[config.mk]
export PLATFORM = asap7
export DESIGN_NAME = memory_lookup_reader
export DESIGN_NICKNAME = d
export VERILOG_FILES = /design/src/rtl/memory_lookup_pkg.sv /design/src/rtl/memory_lookup_stats.sv /design/src/rtl/memory_lookup_reader.sv
export SDC_FILE = /design/constraint.sdc
export NUM_CORES = 1
export LEC_CHECK = 0
export BUFFER_PORTS_ARGS = -buffer_cell BUFx2_ASAP7_75t_R
export CORE_AREA = 1 1 29.2 29.4
export CORNER = BC
export CTS_CLUSTER_SIZE = 24
export DETAILED_ROUTE_END_ITERATION = 10
export DIE_AREA = 0 0 30.2 30.4
export SLEW_MARGIN = 20
export SYNTH_ARGS = -nofsm -noshare
export SYNTH_HDL_FRONTEND = slang
export SYNTH_SLANG_ARGS = --single-unit
[constraint.sdc]
# times in ps, capacitances in fF
create_clock -name clk -period 440 [get_ports clk]
set_input_delay 44 -clock clk [delete_from_list [all_inputs] [get_ports clk]]
set_output_delay 44 -clock clk [all_outputs]
set_load 0.5 [all_outputs]
[src/rtl/memory_lookup_pkg.sv]
// Shared types and constants for the cache memory lookup reader.
package memory_lookup_pkg;

  typedef enum logic [1:0] {
    LK_IDLE,
    LK_SCAN,
    LK_RESP
  } lookup_state_t;

  localparam int unsigned STAT_W = 16;

endpackage

[src/rtl/memory_lookup_stats.sv]
// Saturating hit/miss counters for completed lookup responses.
// Only instantiated when MEMORY_LOOKUP_STATS_EN is defined.
module memory_lookup_stats
  import memory_lookup_pkg::*;
(
  input  logic              clk,
  input  logic              rst_n,
  input  logic              resp_fire,
  input  logic              resp_hit,
  output logic [STAT_W-1:0] hit_count,
  output logic [STAT_W-1:0] miss_count
);

  localparam logic [STAT_W-1:0] StatMax = '1;

  logic [STAT_W-1:0] hit_count_q, hit_count_d;
  logic [STAT_W-1:0] miss_count_q, miss_count_d;

  // Count one event per response handshake, holding at the maximum value.
  always_comb begin
    hit_count_d  = hit_count_q;
    miss_count_d = miss_count_q;
    if (resp_fire) begin
      if (resp_hit) begin
        if (hit_count_q != StatMax) hit_count_d = hit_count_q + 1'b1;
      end else begin
        if (miss_count_q != StatMax) miss_count_d = miss_count_q + 1'b1;
      end
    end
  end

  // Counter state.
  always_ff @(posedge clk or negedge rst_n) begin
    if (!rst_n) begin
      hit_count_q  <= '0;
      miss_count_q <= '0;
    end else begin
      hit_count_q  <= hit_count_d;
      miss_count_q <= miss_count_d;
    end
  end

  assign hit_count  = hit_count_q;
  assign miss_count = miss_count_q;

endmodule

[src/rtl/memory_lookup_reader.sv]
// Read side of the cache memory: accepts one key lookup, scans the register-array entries one per
// cycle (select_op tells the array which entry is being read) and returns hit/index/value over a
// valid/ready handshake. The response register stage adds one cycle between the scan decision and
// resp_valid. Optional statistics counters are enabled with MEMORY_LOOKUP_STATS_EN.
module memory_lookup_reader
  import memory_lookup_pkg::*;
#(
  parameter int unsigned NUM_ENTRIES = 8,
  parameter int unsigned KEY_W       = 32,
  parameter int unsigned VALUE_W     = 64
) (
  input  logic                           clk,
  input  logic                           rst_n,
  input  logic                           req_valid,
  output logic                           req_ready,
  input  logic [KEY_W-1:0]               req_key,
  input  logic [NUM_ENTRIES*KEY_W-1:0]   entry_keys,
  input  logic [NUM_ENTRIES*VALUE_W-1:0] entry_values,
  input  logic [NUM_ENTRIES-1:0]         entry_used,
  output logic [NUM_ENTRIES-1:0]         select_op,
  output logic                           resp_valid,
  input  logic                           resp_ready,
  output logic                           resp_hit,
  output logic [$clog2(NUM_ENTRIES)-1:0] resp_index,
  output logic [VALUE_W-1:0]             resp_value
`ifdef MEMORY_LOOKUP_STATS_EN
  ,
  output logic [STAT_W-1:0]              hit_count,
  output logic [STAT_W-1:0]              miss_count
`endif
);

  localparam int unsigned IdxW = (NUM_ENTRIES > 1) ? $clog2(NUM_ENTRIES) : 1;
  localparam logic [IdxW-1:0] LastIdx = IdxW'(NUM_ENTRIES - 1);

  lookup_state_t        state_q, state_d;
  logic [IdxW-1:0]      idx_q, idx_d;
  logic [KEY_W-1:0]     key_q, key_d;
  logic                 hit_q, hit_d;
  logic [IdxW-1:0]      index_q, index_d;
  logic [VALUE_W-1:0]   value_q, value_d;
  logic                 valid_q, valid_d;

  logic [KEY_W-1:0]     cur_key;
  logic [VALUE_W-1:0]   cur_value;
  logic                 cur_match;

  // Live compare against the entry currently selected.
  always_comb begin
    cur_key   = entry_keys[32'(idx_q)*KEY_W +: KEY_W];
    cur_value = entry_values[32'(idx_q)*VALUE_W +: VALUE_W];
    cur_match = entry_used[idx_q] && (cur_key == key_q);
  end

  // Next-state: accept, scan lowest index first, then hold the response until taken.
  always_comb begin
    state_d = state_q;
    idx_d   = idx_q;
    key_d   = key_q;
    hit_d   = hit_q;
    index_d = index_q;
    value_d = value_q;
    valid_d = valid_q;
    unique case (state_q)
      LK_IDLE: begin
        if (req_valid) begin
          state_d = LK_SCAN;
          key_d   = req_key;
          idx_d   = '0;
        end
      end
      LK_SCAN: begin
        if (cur_match) begin
          hit_d   = 1'b1;
          index_d = idx_q;
          value_d = cur_value;
          state_d = LK_RESP;
        end else if (idx_q == LastIdx) begin
          hit_d   = 1'b0;
          index_d = '0;
          value_d = '0;
          state_d = LK_RESP;
        end else begin
          idx_d = idx_q + 1'b1;
        end
      end
      LK_RESP: begin
        // First RESP cycle only arms the response register.
        if (!valid_q) begin
          valid_d = 1'b1;
        end else if (resp_ready) begin
          valid_d = 1'b0;
          state_d = LK_IDLE;
        end
      end
      default: state_d = LK_IDLE;
    endcase
  end

  // State and response registers; reset drops any lookup in flight.
  always_ff @(posedge clk or negedge rst_n) begin
    if (!rst_n) begin
      state_q <= LK_IDLE;
      idx_q   <= '0;
      key_q   <= '0;
      hit_q   <= 1'b0;
      index_q <= '0;
      value_q <= '0;
      valid_q <= 1'b0;
    end else begin
      state_q <= state_d;
      idx_q   <= idx_d;
      key_q   <= key_d;
      hit_q   <= hit_d;
      index_q <= index_d;
      value_q <= value_d;
      valid_q <= valid_d;
    end
  end

  assign req_ready  = (state_q == LK_IDLE);
  assign select_op  = (state_q == LK_SCAN) ? (NUM_ENTRIES'(1) << idx_q) : '0;
  assign resp_valid = valid_q;
  assign resp_hit   = hit_q;
  assign resp_index = index_q;
  assign resp_value = value_q;

`ifdef MEMORY_LOOKUP_STATS_EN
  memory_lookup_stats u_stats (
    .clk        (clk),
    .rst_n      (rst_n),
    .resp_fire  (valid_q & resp_ready),
    .resp_hit   (hit_q),
    .hit_count  (hit_count),
    .miss_count (miss_count)
  );
`endif

endmodule
==> impl_summary.md <==
Timing
The worst path needs 431.5 ps of the cycle, external delays included. The number of hold violations in the final report was 0. The worst slew margin relative to its limit is 0.1555. Of the available clock period, the critical path in the final layout requires 0.9807.

Setup repair after global routing left no endpoint under its margin. Derived from the worst setup path, the maximum achievable clock frequency is roughly 2300 MHz. The actual slew at the worst max-slew pin is 270.2 ps. After routing, the total negative slack on setup checks comes to 0 ps. The number of setup violations in the final report is 0. The setup clock skew after layout is about 5.3 ps. The final count of pins violating max slew is 0. Setup slack closes at 8.484 ps.

GRT
Across every metal layer, demand over resource in global routing totals 0.1160. After global routing the overflow that remains totals 0. The first global-routing pass estimated about 13000 microns of wire. Entering global routing, the biggest net connects 126 pins. The via count of the first global-routing pass is 18.57k.

Floorplanning
The die width is 30.20 microns. The starting density of the core is 0.2297. The number of core rows is 104. The standard cell core area is ~790 sq um.

The vertical die dimension is between 30 and 40 microns. The count of boundary I/O pins is approximately 900. The die covers 918.1 sq um.

Detailed routing
After detailed routing, the average wire length per cell comes to 3.378 microns. The post-route antenna net violation count is 0. After detailed routing, the M3 layer carries around 4100 microns of wire. The via total after detailed routing is around 21k.

In the routed design, unresolved DRC markers number 0. The number of detailed-routing iterations run before antenna repair is 5. For this block, wires on M2 add up to 2893 microns.

The detailed router's first-iteration violation count is slightly below 700. Using the TritonRoute via totals, the vias-per-cell ratio works out to 7.532. After detailed routing, the total wire length is 9361 microns.

After detailed routing, the M4 layer carries 1386 microns of wire.

Layout
The area growth from synthesis to layout is 41.38%. Of the cells placed in the final design, the portion with a size suffix greater than 1 is 0.5622. The number of nets in the layout is 3317. The number of diodes is 0. Measured on the finished design, the core utilization comes to 0.3248. The finished layout holds 2771 standard cells, fillers aside.

Setup path
The critical path starts at idx_q[0]$_DFFE_PN0P_. The data arrival time of the critical path is 465 ps. The worst setup path is of the flop to flop kind. Data on the critical path is required at its endpoint by 474 ps. The critical path goes through BUFx6f -> BUFx24 -> AND2x4 -> AO21x1 -> OA211x2 -> AND3x1 -> OR4x1 -> OR5x1 -> OR5x2 -> BUFx6f -> NOR2x2 -> BUFx6f -> BUFx6f -> AO21x1. The category of the worst setup path capture point is a flop.

The startpoint identified for the worst register-to-register timing path is idx_q[0]$_DFFE_PN0P_. The slowest library cell on the worst path is OR5x2_ASAP7_75t_R. The cell family with the largest share of critical-path delay is simple AND/OR/NAND/NOR gates.

Together, buffers and inverters on the worst path number 5. The delay of the slowest critical-path stage is 48 ps. The worst setup path is launched from a flop. Of all nets on the critical path, the largest fanout is 63.

The most frequent cell on the critical path is BUFx6f_ASAP7_75t_R.

Clock tree
The clock reaches the later pin of the worst-skew pair after 47 ps. The H-tree generated during clock tree synthesis spans 3 levels. The root cell of the clock tree is BUFx8_ASAP7_75t_R. The deepest clock path buffer count is 2.

Clock-pin slew was measured on the worst setup and hold paths at ~17 ps. The clock net in this run drives a total of 106 sinks. The TritonCTS buffer count is 9. TritonCTS built the clock tree.

Power and ir drop
The cell-internal power is approximately 2300 uW. The fraction of power spent switching nets is 0.4488. Of the total power, registers draw 0.105. The static leakage power is 0.1474 uW. The combinational cell fraction of total power is 0.826. The power density over the cells is 16160 nW/um^2. Across the VDD grid, the largest voltage drop is around 4600 uV.

Of the total power, the clock network draws 0.069. The design draws approximately 4100 uW. The switching power summed over all nets is about 1900 uW.

Yosys
The synthesized area per cell is 0.1122 sq um. In the post-synthesis netlist, the cell with the most instances is AO21x1_ASAP7_75t_R. In the synthesized netlist, the cells that appear most often are AO21x1_ASAP7_75t_R, AND2x2_ASAP7_75t_R, BUFx2_ASAP7_75t_R. The portion of synthesized cell area occupied by the leading cell type is 0.2214. The share of the Yosys chip area taken by registers is 0.2214. The netlist area before placement is 181.5 sq um. Among all flip-flop cells after synthesis, the most frequent one is DFFASRHQNx1_ASAP7_75t_R.

Yosys attributes the largest share of cell area to DFFASRHQNx1_ASAP7_75t_R, AO21x1_ASAP7_75t_R, AND2x2_ASAP7_75t_R, OA211x2_ASAP7_75t_R, BUFx2_ASAP7_75t_R. After synthesis, the share of flip-flops with an asynchronous set or reset is 1.000. The total number of yosys warnings is 1. The cell taking the most area after synthesis is DFFASRHQNx1_ASAP7_75t_R. Synthesis produced a netlist whose cell count is 1617. The register bit total from synthesis is 106. The distinct cell type count after synthesis is 38.

Placed design
Prior to clock tree synthesis, the placed netlist has a worst setup slack of ~31 ps. In this run, placement finished with an instance count of 2743. During placement, the flow inserted port buffers numbering 889.

Routability-driven placement finished with a final weighted congestion of around 0.64. Detailed placement ended at an HPWL of 7618 microns.

Job
The max-cap violation count is 0.

Outcome
The run finished with clean final reports.

Hold path
The worst min-delay path class is input port to async pin.
## what timing repair did
action | 4_1_cts | 5_1_grt
gates resized for setup | 0 | 12
endpoints found under the hold margin | 16 | 0
hold buffers | 1 | 0
setup buffers | 0 | 5
setup endpoints to repair | 0 | 72
## per-stage QoR
step | hold slack [ps] | cell area, sq um
6_report | 8.225 | 256.6
4_1_cts | 5.912 | 253.6
5_1_grt | 3.292 | 256.6
3_3_place_gp | 47.29 | 250.3
3_5_place_dp | 47.46 | 250.3
2_1_floorplan | 27.10 | 186.1
## state kept, by name, indices dropped and copies added, names as in the netlist
signal      count
idx_q           3
key_q          32
resp_hit        1
resp_index      3
resp_valid      1
resp_value     64
state_q         2
## final cells by class
| type | count | area, sq um |
|---|---|---|
| tie cells | 106 | 4.636 |
| flip-flops and latches | 106 | 40.18 |
| repair buffers | 938 | 71.94 |
| clock inverters | 5 | 1.196 |
| multi-input cells | 1201 | 122.6 |
| clock buffers | 11 | 2.041 |
| fillers | 4001 | 533.4 |
| well taps | 261 | 7.611 |
| inverters | 143 | 6.328 |
## cell usage in the layout, fill, tap and decap left out, types with 37 or more instances in the layout
| cell | netlist | layout |
|---|---|---|
| BUFx2_ASAP7_75t_R | 143 | 889 |
| AO21x1_ASAP7_75t_R | 413 | 413 |
| AND2x2_ASAP7_75t_R | 188 | 182 |
| INVx1_ASAP7_75t_R | 142 | 140 |
| OA211x2_ASAP7_75t_R | 122 | 122 |
| DFFASRHQNx1_ASAP7_75t_R | 106 | 106 |
| TIEHIx1_ASAP7_75t_R | 1 | 106 |
| OA21x2_ASAP7_75t_R | 85 | 85 |
| AO221x1_ASAP7_75t_R | 70 | 70 |
| AO22x1_ASAP7_75t_R | 67 | 67 |
| NAND2x1_ASAP7_75t_R | 44 | 43 |
| OR3x1_ASAP7_75t_R | 38 | 38 |
| NOR2x1_ASAP7_75t_R | 38 | 37 |
## power by group through the flow
stage | registers [uW] | clock network [uW] | logic [uW]
floorplan | 422 | 0 | 2780
global placement | 446 | 0 | 3330
detailed placement | 446 | 0 | 3330
CTS | 439 | 291 | 3330
global route | 443 | 304 | 3530
finish | 437 | 285 | 3420
## layer usage
| metal | GRT usage | up-vias | share of wire |
|---|---|---|---|
| M5 | 0.07183 | 8 | 0.11 |
| M1 | - | 7527 | - |
| M2 | 0.2185 | 10830 | 0.31 |
| M6 | 0 | 0 | 0 |
| M3 | 0.2168 | 1947 | 0.44 |
| M7 | 0 | - | 0 |
| M4 | 0.06806 | 561 | 0.15 |
## logic make-up after synthesis
kind of cell | synth area share
compound gates | 0.4742
other cells | 0.0002410
simple gates | 0.1934
buf+inv | 0.1053
xor+xnor | 0.005463
flops | 0.2214
## path summary, 6_finish.rpt
kind / endpoint / slack (ps) / cells past startpoint
worst max-delay path: resp_value[23]$_DFFE_PN0P_ / 8 / 14
worst max register to register: resp_value[23]$_DFFE_PN0P_ / 8 / 14
min in group clk: key_q[5]$_DFFE_PN0P_ / 9 / 2
worst min register to register: resp_index[2]$_DFFE_PN0P_ / 48 / 2
worst min-delay path: key_q[10]$_DFFE_PN0P_ / 8 / 2
max in group asynchronous: resp_value[3]$_DFFE_PN0P_ / 340 / 3
(Power assumes the default switching activity.)
